--- src/rtl/irrigation_pkg.sv ---
// Shared encodings for the irrigation scheduler: FSM states, soil-moisture codes, valve modes.
package irrigation_pkg;

  typedef enum logic [2:0] {
    ST_IDLE     = 3'b000,
    ST_IRRIGATE = 3'b001,
    ST_REFILL   = 3'b010,
    ST_COOLDOWN = 3'b011,
    ST_FAULT    = 3'b100
  } state_t;

  typedef enum logic [1:0] {
    M_DRY     = 2'b00,
    M_OK      = 2'b01,
    M_INVALID = 2'b10,
    M_WET     = 2'b11
  } moisture_t;

  localparam logic MODE_SPRINKLER = 1'b0;
  localparam logic MODE_DRIP      = 1'b1;

endpackage

--- src/rtl/moisture_debounce.sv ---
// Soil-moisture debouncer: a new code is accepted only after DEBOUNCE_CYCLES
// consecutive identical samples; any differing sample restarts the count.
module moisture_debounce
  import irrigation_pkg::*;
#(
  parameter int unsigned DEBOUNCE_CYCLES = 4
) (
  input  logic       clock,
  input  logic       resetN,
  input  logic [1:0] i_raw,
  output logic [1:0] o_debounced
);

  localparam int unsigned CW = $clog2(DEBOUNCE_CYCLES + 1);

  logic [1:0]    r_sample;
  logic [1:0]    r_stable;
  logic [CW-1:0] r_count;

  always_ff @(posedge clock or negedge resetN) begin
    if (!resetN) begin
      r_sample <= M_OK;
      r_stable <= M_OK;
      r_count  <= '0;
    end else begin
      r_sample <= i_raw;
      if (i_raw == r_stable) begin
        r_count <= '0;
      end else if ((i_raw != r_sample) || (r_count == '0)) begin
        // first sample of a new candidate code
        if (DEBOUNCE_CYCLES == 1) begin
          r_stable <= i_raw;
          r_count  <= '0;
        end else begin
          r_count <= CW'(1);
        end
      end else if (r_count == CW'(DEBOUNCE_CYCLES - 1)) begin
        r_stable <= i_raw;
        r_count  <= '0;
      end else begin
        r_count <= r_count + 1'b1;
      end
    end
  end

  assign o_debounced = r_stable;

endmodule

--- src/rtl/irrigation_scheduler.sv ---
// Irrigation scheduler: drives the tank permit (yOut) and sprinkler/drip valves
// from the debounced soil sensor and the tank's water-available flag.
module irrigation_scheduler
  import irrigation_pkg::*;
#(
  parameter int unsigned TIMER_WIDTH     = 8,
  parameter int unsigned MAX_ON_CYCLES   = 200,
  parameter int unsigned MIN_OFF_CYCLES  = 50,
  parameter int unsigned DEBOUNCE_CYCLES = 4
) (
  input  logic                   clock,
  input  logic                   resetN,
  input  logic                   cIn,
  input  logic [1:0]             moistureRaw,
  input  logic                   modeSel,
  output logic                   yOut,
  output logic                   sprinklerValve,
  output logic                   dripValve,
  output logic                   fault,
  output logic [2:0]             stateOut,
  output logic [TIMER_WIDTH-1:0] timerValue
);

  localparam logic [TIMER_WIDTH-1:0] ON_LOAD  = TIMER_WIDTH'(MAX_ON_CYCLES);
  localparam logic [TIMER_WIDTH-1:0] OFF_LOAD = TIMER_WIDTH'(MIN_OFF_CYCLES);
  localparam logic [TIMER_WIDTH-1:0] ONE      = TIMER_WIDTH'(1);

  state_t                 r_state, w_state_next;
  logic [TIMER_WIDTH-1:0] r_timer, w_timer_next;
  logic                   r_mode, w_mode_next;
  logic [1:0]             w_moist;

  moisture_debounce #(
    .DEBOUNCE_CYCLES(DEBOUNCE_CYCLES)
  ) u_debounce (
    .clock      (clock),
    .resetN     (resetN),
    .i_raw      (moistureRaw),
    .o_debounced(w_moist)
  );

  always_ff @(posedge clock or negedge resetN) begin
    if (!resetN) begin
      r_state <= ST_IDLE;
      r_timer <= '0;
      r_mode  <= MODE_SPRINKLER;
    end else begin
      r_state <= w_state_next;
      r_timer <= w_timer_next;
      r_mode  <= w_mode_next;
    end
  end

  always_comb begin
    w_state_next = r_state;
    w_timer_next = r_timer;
    w_mode_next  = r_mode;
    unique case (r_state)
      ST_IDLE: begin
        if (w_moist == M_INVALID) begin
          w_state_next = ST_FAULT;
          w_timer_next = '0;
        end else if ((w_moist == M_DRY) && cIn) begin
          w_state_next = ST_IRRIGATE;
          w_timer_next = ON_LOAD;
          w_mode_next  = modeSel;
        end
      end
      ST_IRRIGATE: begin
        if (w_moist == M_INVALID) begin
          w_state_next = ST_FAULT;
          w_timer_next = '0;
        end else if ((w_moist == M_WET) || (r_timer == ONE)) begin
          w_state_next = ST_COOLDOWN;
          w_timer_next = OFF_LOAD;
        end else begin
          // the cycle that leaves for REFILL still spends one unit of budget
          w_timer_next = r_timer - ONE;
          if (!cIn) w_state_next = ST_REFILL;
        end
      end
      ST_REFILL: begin
        if (w_moist == M_INVALID) begin
          w_state_next = ST_FAULT;
          w_timer_next = '0;
        end else if (w_moist == M_WET) begin
          w_state_next = ST_COOLDOWN;
          w_timer_next = OFF_LOAD;
        end else if (cIn) begin
          w_state_next = ST_IRRIGATE;
        end
      end
      ST_COOLDOWN: begin
        if (w_moist == M_INVALID) begin
          w_state_next = ST_FAULT;
          w_timer_next = '0;
        end else if (r_timer == ONE) begin
          w_state_next = ST_IDLE;
          w_timer_next = '0;
        end else begin
          w_timer_next = r_timer - ONE;
        end
      end
      ST_FAULT: begin
        w_timer_next = '0;
        if (w_moist != M_INVALID) w_state_next = ST_IDLE;
      end
      default: begin
        w_state_next = ST_IDLE;
        w_timer_next = '0;
      end
    endcase
  end

  always_comb begin
    yOut           = 1'b1;
    sprinklerValve = 1'b0;
    dripValve      = 1'b0;
    fault          = 1'b0;
    unique case (r_state)
      ST_IRRIGATE: begin
        yOut           = 1'b0;
        sprinklerValve = (r_mode == MODE_SPRINKLER);
        dripValve      = (r_mode == MODE_DRIP);
      end
      ST_FAULT: fault = 1'b1;
      default: ;
    endcase
  end

  assign stateOut   = r_state;
  assign timerValue = r_timer;

endmodule
--- config.mk ---
export PLATFORM = ihp-sg13g2
export DESIGN_NAME = irrigation_scheduler
export DESIGN_NICKNAME = d
export VERILOG_FILES = /design/src/rtl/irrigation_pkg.sv /design/src/rtl/moisture_debounce.sv /design/src/rtl/irrigation_scheduler.sv
export SDC_FILE = /design/constraint.sdc
export NUM_CORES = 1
export LEC_CHECK = 0
export BUFFER_PORTS_ARGS = -buffer_cell sg13g2_buf_2
export CAP_MARGIN = 40
export CORE_MARGIN = 35
export CORE_UTILIZATION = 35
export DETAILED_ROUTE_END_ITERATION = 16
export PLACE_DENSITY_LB_ADDON = 0.12
export SLEW_MARGIN = 30
export SYNTH_ARGS = -nofsm -noshare
export SYNTH_HDL_FRONTEND = slang
export SYNTH_HIERARCHICAL = 1
export SYNTH_SLANG_ARGS = --single-unit
--- constraint.sdc ---
create_clock -name clock -period 2.8 [get_ports clock]
set_input_delay 0 -clock clock [delete_from_list [all_inputs] [get_ports clock]]
set_output_delay 0 -clock clock [all_outputs]
set_load 0.02 [all_outputs]
# Word-level counts from Yosys, hierarchy flattened
# Cells that the tools add are included.
[classes]
addsub = 2
eq_ne = 17
n_mux = 28
bitwise_logic = 4
reduce_logical = 10
[op_table]
columns = ["op", "n"]
rows = [
  ["8-bit two-way mux", 8],
  ["3-bit two-way mux", 14],
  ["8-bit case mux with 4 select lines", 1],
  ["3-bit case mux with 5 select lines", 1],
  ["3-bit by 2-bit equality test with 1-bit output (second input constant)", 3],
  ["3-bit inequality test (second input constant)", 3],
  ["8-bit by 1-bit equality test with 1-bit output (second input constant)", 1],
  ["4-bit inequality test (second input constant)", 2],
  ["8-bit by 1-bit subtractor with 8-bit output (second input constant)", 1],
  ["3-bit zero test", 2],
  ["3-bit AND reduction", 2],
  ["5-bit AND reduction", 1],
  ["2-bit equality test (second input constant)", 2],
  ["1-bit two-way mux", 4],
  ["2-bit inequality test (second input constant)", 2],
  ["1-bit inverter", 4],
  ["3-bit by 1-bit adder with 3-bit output (second input constant)", 1],
  ["3-bit by 1-bit equality test with 1-bit output (second input constant)", 1],
  ["3-bit equality test (second input constant)", 1],
  ["2-bit equality test", 1],
  ["2-bit zero test", 1],
  ["1-bit logical OR", 2],
  ["2-bit inequality test", 1],
  ["2-bit AND reduction", 1],
  ["1-bit logical AND", 1],
]
[totals]
reg_bits = 19
input_bits = 6
out_inout_bits = 15
elab_cells = 67

# Logic depth before layout (Yosys ltp)
# Gate-level depths: netlist of the first run.
[depth]
ltp_word = 5
ltp_mapped = 6
ltp_nobuf = 6

# Hierarchy
# The synthesis of the first run kept the hierarchy.
[by_module_without_submodules]
columns = ["module", "n_inst", "cells_each", "area_per_inst_um2"]
rows = [
  ["irrigation_scheduler", 1, 105, 1464.1],
  ["moisture_debounce", 1, 25, 564.2],
]

# Worst setup path before layout of the first run
# No wires, ideal clock.
[synth_timing]
path_kind = "register -> register"
from = "reg r_timer[3] (netlist: timerValue[3])"
to = "reg r_timer[2] (netlist: timerValue[2])"
setup_time_ps = 119
arrival_ps = 988
path_slack_ps = 1693
path_stages_with_launch = 6
path_buffers = 0
synth_period_minus_slack_ps = 1107
cell_sequence = "dfrbpq_1 > nor4_2 > nand4_1 > nor2_2 > o21ai_1 > a21o_1"
[synth_via]
elab_chain_cells = 5
[synth_lines]
columns = ["element", "line_no", "text"]
rows = [
  ["start, declared", "irrigation_scheduler.sv:29", "logic [TIMER_WIDTH-1:0] r_timer, w_timer_next;"],
  ["start signal, assigned", "irrigation_scheduler.sv:49", "r_timer <= w_timer_next;"],
  ["8-bit by 1-bit equality test with 1-bit output (*)", "irrigation_scheduler.sv:73, irrigation_scheduler.sv:97", ""],
  ["1-bit logical OR", "irrigation_scheduler.sv:73", "end else if ((w_moist == M_WET) || (r_timer == ONE)) begin"],
  ["8-bit two-way mux", "irrigation_scheduler.sv:73", ""],
  ["8-bit two-way mux", "irrigation_scheduler.sv:70", "if (w_moist == M_INVALID) begin"],
  ["8-bit case mux with 4 select lines (*)", "irrigation_scheduler.sv:58", "unique case (r_state)"],
]
# Every way passes the cells marked *; elsewhere a longest branch is shown, timed or not.
# A chain may end at the register's enable or synchronous reset.

# Final worst setup path of the first run
# Ends and elaborated chain as after synthesis.

==> key figures, run 1 <==
Setup path
  – CP Buf/Inv Count: 0
  – CP required: 2.88 ns
  – Max FO, Critical Path: 6
  – Worst r2r src: timerValue[3]
  – CP arrival: 1.31 ns
  – CP max stage delay: 0.32 ns
  – Worst r2r dst: timerValue[2]
  – Crit-path leading delay family: simple AND/OR/NAND/NOR gates
  – Crit. End Element: flop
  – Critical path type: reg -> reg
  – Critical-path cell list: nor4_2, nand4_1, nor2_2, o21ai_1, a21o_1
  – R2R Setup Slk: 1.57 ns
  – Cell count of the worst reg-to-reg path: 5
  – Crit-path slowest cell: nand4_1
  – Startpoint types: flop

Clock network
  – Num Clock Sinks: 19
  – Worst skew pair latency: 0.19 ns
  – TritonCTS Buffers: 5
  – H-tree depth: 2
  – Root buffer cell: buf_4
  – TritonCTS clock tree: built
  – Clock-pin transition on the worst setup and hold timing paths: 0.04 ns
  – Clock Path Buffers: 2
  – Post_cts resized: 0

Global route
  – Initial antenna violation count: 0
  – Number of global-route vias before repair: 1062
  – Gr ovfl total: 0
  – Largest net degree at the start of global routing: 9
  – Global-route wire length before repair: 6510 um
  – All-layer global routing usage: 0.0275

Synthesis
  – Synthesized Nets: 136
  – Synth cell types: 27
  – Seq/Total Area, Yosys: 0.459
  – Yosys warns: 4
  – Synth cell count leaders: 19 x dfrbpq_1, 15 x nand2_1, 10 x nor2_1, 10 x o21ai_1, 9 x a21oi_1
  – Count leader, synth: dfrbpq_1
  – Main synth FF type: dfrbpq_1
  – Yosys top cell by area: dfrbpq_1
  – Synth Register Bits: 19
  – Post-Syn Area per Cell: 15.6 um2
  – Syn Inst Count: 130
  – Synth area leaders: dfrbpq_1 46%, nand2_1 5.4%, mux2_1 5.4%
  – Syn Std Cell Area: 0.00203 mm2
  – Share of the synthesized area in the top cell type: 0.459

Layout
  – Layout area overhead: 15.5%
  – Final Instance Area: 0.00234 mm2
  – Register area: 931 um2
  – Diode count: 0
  – Fillers: 355
  – Fraction of layout instances using a drive strength above 1: 0.179
  – Nets: 169
  – Area of the multi-input gates: 0.00104 mm2

Hold path
  – Hold Path Sink: r_mode
  – HP Class: in -> reg
  – Min-delay src: modeSel
  – Hold path cells: 2

Floorplanning
  – Die Span Y: 146 um
  – Die area: 0.0214 mm2
  – Core area: 0.00545 mm2
  – Die outline width: 146 um
  – IO Count: 21
  – Initial Util: 0.372
  – Tap Count: 0
  – FP Rows: 19

Power and ir drop
  – PD cells: 559 mW/mm2
  – Worst vdd ir: 3400 uV
  – Leakage power: 202 nW

Place
  – Routability cong.: 0.487
  – Port bufs: 20
  – Post-DP HPWL: 3430 um
  – Placed Area: 0.00223 mm2

Routing
  – Routed wl Metal3: 2170 um
  – Antenna-violating nets left: 0
  – Metal4 wire length: 30 um
  – Violation count after the first detailed-route iteration: 32
  – Routed via count: 1005
  – Via-to-Cell Ratio: 6.20
  – WL per Instance: 26.3 um
  – Metal2 Routed Length: 2060 um
  – Remaining DRCs: 0
  – WL final: 4270 um
  – Initial DRT Pass Iterations: 4

Timing
  – Fin Setup TNS: 0 ns
  – Min Tclk post-route: 1.23 ns
  – Final Hold Fails: 0
  – Worst slew margin: 0.888
  – Fmax: 0.811 GHz
  – Final Max Tran Viols: 0
  – Period utilization: 0.440
  – Worst slew pin tran: 0.282 ns
  – RSZ-0062 raised after global routing: false
  – Final setup fails: 0
  – Clock Skews: 0.00471 ns
  – Max-fanout violation count: 0

Run status
  – Status: complete, no violations

Job
  – Number of max-cap violations: 0
flip-flops by register name (all words and copies together) (netlist names):
signal / count
timerValue: 8
stateOut: 3
u_debounce/r_count: 3
u_debounce/o_debounced: 2
u_debounce/r_sample: 2
r_mode: 1
where the power goes:
part | switching (W) | internal [W] | total (W)
combinational | 0.000344 | 0.000242 | 0.000586
sequential | 0.0000739 | 0.000521 | 0.000595
clock | 0.0000623 | 0.0000667 | 0.000129
total | 0.000480 | 0.000829 | 0.00131
area by class of cell:
class,count,share of cell area
Inverter,7,0.0163
Sequential cell,19,0.397
Timing Repair Buffer,28,0.110
Clock inverter,1,0.00232
Multi-Input combinational cell,102,0.443
Clock buffer,5,0.0310
metrics by stage:
stage,total power [W],cells,hold WS [ns],setup slack [ns],util
after floorplan,0.000998,130,0.0322,1.69,-
after global placement,0.00119,154,0.133,1.62,0.410
after detailed placement,0.00119,154,0.137,1.59,0.410
after CTS,0.00132,162,0.00534,1.58,0.430
after global routing,0.00140,162,0.00134,1.47,0.430
final,0.00131,162,0.0108,1.57,0.430
layout by cell type (no fill, tap or decap), drive strengths merged, types with 5 or more instances in the layout:
master	instances
mux2	6
buf	31
dfrbpq	19
o21ai	10
nand2b	5
and2	5
a21oi	9
inv	8
nor2	11
nand3	7
nand2	15
logic make-up after synthesis:
group	count (synthesis)	share of synthesized area
compound gates	26	0.126
xor+xnor	6	0.0429
buf+inv	9	0.0295
flops	19	0.459
mux	6	0.0537
simple gates	64	0.289
metal layers:
layer   GRT usage  share of wire  vias to the layer above
Metal1          -              -                      530
Metal2     0.0570           0.48                      465
Metal3     0.0530           0.51                       10
Metal4          0         0.0070                        0
Metal5          0              0                        -
worst max-delay path by stage:
| stage | from | to | slack, ns | cells after the start |
|---|---|---|---|---|
| 2_1_floorplan | timerValue[3] | timerValue[2] | 1.69 | 5 |
| 3_3_place_gp | timerValue[3] | timerValue[2] | 1.62 | 5 |
| 3_5_place_dp | timerValue[2] | timerValue[2] | 1.59 | 5 |
| 4_1_cts | timerValue[2] | timerValue[2] | 1.58 | 5 |
| 5_1_grt | timerValue[2] | timerValue[2] | 1.47 | 5 |
| 6_report | timerValue[3] | timerValue[2] | 1.57 | 5 |
repair_timing:
item / in CTS / in global routing
hold buffers: 2 / 0
endpoints found under the hold margin: 2 / 0
setup buffers: 0 / 0
(Power assumes the default switching activity.)
==> inputs of run 2 (changes only) <==
Clock period 2.8 ns to 1.05 ns, I/O delays scaled along.
==> run 2 against run 1 <==
Compared with the run above: utilization is 3.2 points higher; via count rose by 7.4%; largest cell class unchanged; non-clock buffer count up 15; critical path depth up 1; count of clock-buffer cells in the layout is 1 higher; first-iteration DRC count grew 53%; hold slack improved by 0.0078 ns; cell count is 9.9% higher; register-to-register slack got worse by 1.5 ns; clock power grew to 2.8 times the previous value; global-route usage rose by 0.091 points; die area unchanged.
==> key figures, run 2 (synthesis gave the netlist of run 1 again) <==
Global route
  – Metal3 usage: 0.0535
  – Number of global-route vias before repair: 1142
  – Global-route wire length before repair: 6880 um
  – Gr ovfl total: 0
  – Largest net degree at the start of global routing: 9
  – All-layer global routing usage: 0.0284
  – Initial antenna violation count: 0
  – Metal4 usage: 0
  – Metal2 usage: 0.0605
  – GR peak layer: Metal2

Clock network
  – Worst skew pair latency: 0.19 ns
  – TritonCTS Buffers: 5
  – Clock-pin transition on the worst setup and hold timing paths: 0.04 ns
  – Setup bufs post-CTS: 0
  – Root buffer cell: buf_4
  – H-tree depth: 2
  – Clock Path Buffers: 2
  – Num Clock Sinks: 19
  – TritonCTS clock tree: built

Layout
  – Nets: 184
  – Register area: 936 um2
  – Most common cell after layout, fill and taps aside: buf_2
  – Max FFs per register: 8
  – Area of the multi-input gates: 0.00106 mm2
  – Fillers: 345
  – Layout area overhead: 24.2%
  – Final cell count without fillers: 178
  – Fraction of layout instances using a drive strength above 1: 0.225
  – Commonest non-fill, non-tap cells in the layout: 21 x buf_2, 19 x buf_1, 16 x dfrbpq_1, 13 x nand2_1
  – Diode count: 0

Timing
  – Final Hold Fails: 0
  – Worst slew margin: 0.905
  – Period utilization: 0.946
  – Final Max Tran Viols: 0
  – RSZ-0062 raised after global routing: true
  – Fin Hold WS: 0.0186 ns
  – Final setup fails: 0
  – Worst slew pin tran: 0.239 ns
  – Fmax: 1.01 GHz
  – Min Tclk post-route: 0.993 ns
  – Clock Skews: 0.00133 ns
  – Fin Setup TNS: 0 ns
  – Max-fanout violation count: 0

Routing
  – Routed via count: 1079
  – Initial DRT Pass Iterations: 4
  – Violation count after the first detailed-route iteration: 49
  – Via-to-Cell Ratio: 6.06
  – WL final: 4430 um
  – Antenna-violating nets left: 0
  – Remaining DRCs: 0
  – WL per Instance: 24.9 um

Setup path
  – CP arrival: 1.07 ns
  – Max FO, Critical Path: 5
  – R2R Setup Slk: 0.06 ns
  – Critical path type: reg -> reg
  – CP required: 1.13 ns
  – Crit. End Element: flop
  – Startpoint types: flop

Place
  – Placed Cells: 168
  – Post-DP HPWL: 3650 um
  – Port bufs: 20
  – Routability cong.: 0.495

Floorplanning
  – Initial Util: 0.372
  – Die Span Y: 146 um
  – IO Count: 21
  – Tap Count: 0
  – Die outline width: 146 um
  – FP Rows: 19
  – Core area: 0.00545 mm2
  – Die area: 0.0214 mm2

Power and ir drop
  – PD cells: 1470 mW/mm2
  – Power Total: 0.00371 W
  – Worst vdd ir: 15100 uV
  – Leakage power: 193 nW

Hold path
  – HP Class: in -> async

Run status
  – Status: complete, no violations

Job
  – Number of max-cap violations: 0
run 2: cell types whose count changed in the layout (fill, tap and decap cells not counted), moves of 2 or more:
cell,delta
buf_1,+13
dfrbpq_1,-3
dfrbpq_2,+3
nand2_1,-2
nand2_2,+2
run 2: timing repair:
item                                   in CTS  in global routing
gates resized for setup                     0                  7
hold buffers                                3                  0
endpoints found under the hold margin       3                  0
setup endpoints to repair                   0                  9
run 2: path summary, 6_finish.rpt:
check / from / endpoint / cells past startpoint
max reg2reg: timerValue[2] / timerValue[2] / 6
min in group clock: cIn / stateOut[0] / 5
max: timerValue[2] / timerValue[2] / 6
min reg2reg: u_debounce/r_count[2] / u_debounce/r_count[2] / 1
min: resetN / stateOut[0] / 1
max in group asynchronous: resetN / timerValue[3] / 2
run 2: cell type report:
cell class,count,area share
clock buffer,6,0.0317
inverter,7,0.0159
multi-input combinational,102,0.422
sequential,19,0.372
clock inverter,1,0.00216
timing repair buffer,43,0.156
run 2: worst max-delay path, cell delays in order, from the launching register on:
cell and delay, ns:
dfrbpq_2 0.19, nor4_2 0.17, nand4_1 0.11, buf_2 0.13, nor2_2 0.09, o21ai_1 0.07, a21o_1 0.12
run 2: where the power goes:
part	internal, W	switching [W]
registers	0.00140	0.000170
clock network	0.000188	0.000167
logic	0.000769	0.00102
run 2: metal layers:
layer	vias to the layer above	routed length (um)
Metal5	-	0
Metal4	0	28
Metal3	9	2170
Metal2	503	2230
Metal1	567	-
run 2: through the flow:
step / utilization / area (um2) / setup slack [ns]
after CTS: 0.457 / 2490 / 0.0235
after detailed placement: 0.432 / 2360 / 0.0376
after global routing: 0.462 / 2520 / -0.0285
final: 0.462 / 2520 / 0.0565
after floorplan: - / 2030 / -0.00198
after global placement: 0.432 / 2360 / 0.0581
==> inputs of run 3 (changes only) <==
Settings changed: MAX_ROUTING_LAYER set to Metal4.
==> run 3 against run 2 <==
Compared with the run above: maximum frequency grew 0.36%; register-to-register slack is essentially flat; sequential cell count is the same; highest routed layer unchanged.
==> key figures, run 3 (synthesis gave the netlist of run 1 again) <==
Timing
  – Min Tclk post-route: 0.990 ns
  – Period utilization: 0.943
  – Fin Setup TNS: 0 ns
  – Fmax: 1.01 GHz
  – RSZ-0062 raised after global routing: true
  – Worst slew pin tran: 0.236 ns
  – Max-fanout violation count: 0
  – Final setup fails: 0
  – Final Max Tran Viols: 0
  – Final Hold Fails: 0
  – Clock Skews: 0.00149 ns
  – Fin Hold WS: 0.0197 ns
  – Worst slew margin: 0.906

Routing
  – Routed via count: 1074
  – WL per Instance: 24.8 um
  – Via-to-Cell Ratio: 6.03
  – Remaining DRCs: 0
  – Initial DRT Pass Iterations: 4
  – WL final: 4410 um
  – Violation count after the first detailed-route iteration: 54
  – Antenna-violating nets left: 0

Job
  – Number of max-cap violations: 0

Setup path
  – CP required: 1.12 ns
  – Crit. End Element: flop
  – Critical-path cell list: nor4_2, nand4_1, buf_2, nor2_2, o21ai_1, a21o_1
  – CP Buf/Inv Count: 1
  – Crit-path leading delay family: simple AND/OR/NAND/NOR gates
  – CP max stage delay: 0.19 ns
  – Startpoint types: flop
  – Critical path type: reg -> reg
  – Max FO, Critical Path: 5
  – CP arrival: 1.06 ns
  – Crit-path slowest cell: dfrbpq_2

Global route
  – All-layer global routing usage: 0.0392
  – Gr ovfl total: 0
  – Global-route wire length before repair: 6880 um
  – Number of global-route vias before repair: 1155
  – Largest net degree at the start of global routing: 9
  – Initial antenna violation count: 0

Layout
  – Final cell count without fillers: 178
  – Most common cell after layout, fill and taps aside: buf_2
  – Layout area overhead: 24.2%
  – Max FFs per register: 8
  – Diode count: 0
  – Fraction of layout instances using a drive strength above 1: 0.225
  – Commonest non-fill, non-tap cells in the layout: 21 x buf_2, 19 x buf_1, 16 x dfrbpq_1, 13 x nand2_1
  – Nets: 184

Place
  – Post-DP HPWL: 3650 um
  – Placed Cells: 168
  – Routability cong.: 0.610
  – Port bufs: 20

Floorplanning
  – Die outline width: 146 um
  – Initial Util: 0.372
  – IO Count: 21
  – Die area: 0.0214 mm2
  – Die Span Y: 146 um
  – Core area: 0.00545 mm2
  – Tap Count: 0
  – FP Rows: 19

Clock network
  – H-tree depth: 2
  – TritonCTS Buffers: 5
  – Root buffer cell: buf_4
  – TritonCTS clock tree: built
  – Num Clock Sinks: 19
  – Worst skew pair latency: 0.19 ns
  – Clock-pin transition on the worst setup and hold timing paths: 0.04 ns
  – Clock Path Buffers: 2
  – Setup bufs post-CTS: 0

Hold path
  – HP Class: in -> async

Power and ir drop
  – Worst vdd ir: 15100 uV
  – Leakage power: 193 nW
  – PD cells: 1470 mW/mm2

Run status
  – Status: complete, no violations
## run 3: what timing repair did
action / in CTS / in global routing
resized for setup: 0 / 7
hold buffers: 3 / 0
endpoints found under the hold margin: 3 / 0
setup endpoints to repair: 0 / 9
## run 3: routing by layer
layer / routed length [um] / part of all wire / track usage / vias up
Metal1: - / - / - / 567
Metal2: 2210 / 0.50 / 0.0605 / 494
Metal3: 2140 / 0.49 / 0.0535 / 13
Metal4: 53 / 0.012 / 0 / 0
Metal5: 0 / 0 / - / -
## run 3: path summary, 6_finish.rpt
check | start | end | slack (ns) | cells after the start
min | resetN | stateOut[0] | 0.02 | 1
max | timerValue[2] | timerValue[2] | 0.06 | 6
min reg2reg | u_debounce/r_count[2] | u_debounce/r_count[2] | 0.30 | 1
max in group asynchronous | resetN | u_debounce/r_count[0] | 0.73 | 2
max reg2reg | timerValue[2] | timerValue[2] | 0.06 | 6
min in group clock | cIn | stateOut[0] | 0.17 | 5
## run 3: area by class of cell
| type | count | area, um2 |
|---|---|---|
| multi-input cells | 102 | 1060 |
| fillers | 345 | 2930 |
| clock buffers | 6 | 79.8 |
| flip-flops and latches | 19 | 936 |
| inverters | 7 | 39.9 |
| clock inverters | 1 | 5.44 |
| repair buffers | 43 | 394 |
## run 3: where the power goes
part           switching [W]  internal (W)
logic                0.00101      0.000769
registers           0.000170       0.00140
clock network       0.000167      0.000188
total                0.00135       0.00235
## run 3: stage by stage
| step | util | setup WS [ns] | instance area, um2 | total power [W] |
|---|---|---|---|---|
| after CTS | 0.457 | 0.0235 | 2490 | 0.00370 |
| after global routing | 0.462 | -0.0285 | 2520 | 0.00398 |
| after detailed placement | 0.432 | 0.0376 | 2360 | 0.00332 |
| final | 0.462 | 0.0601 | 2520 | 0.00370 |
| after floorplan | - | -0.00198 | 2030 | 0.00267 |
| after global placement | 0.432 | 0.0581 | 2360 | 0.00331 |
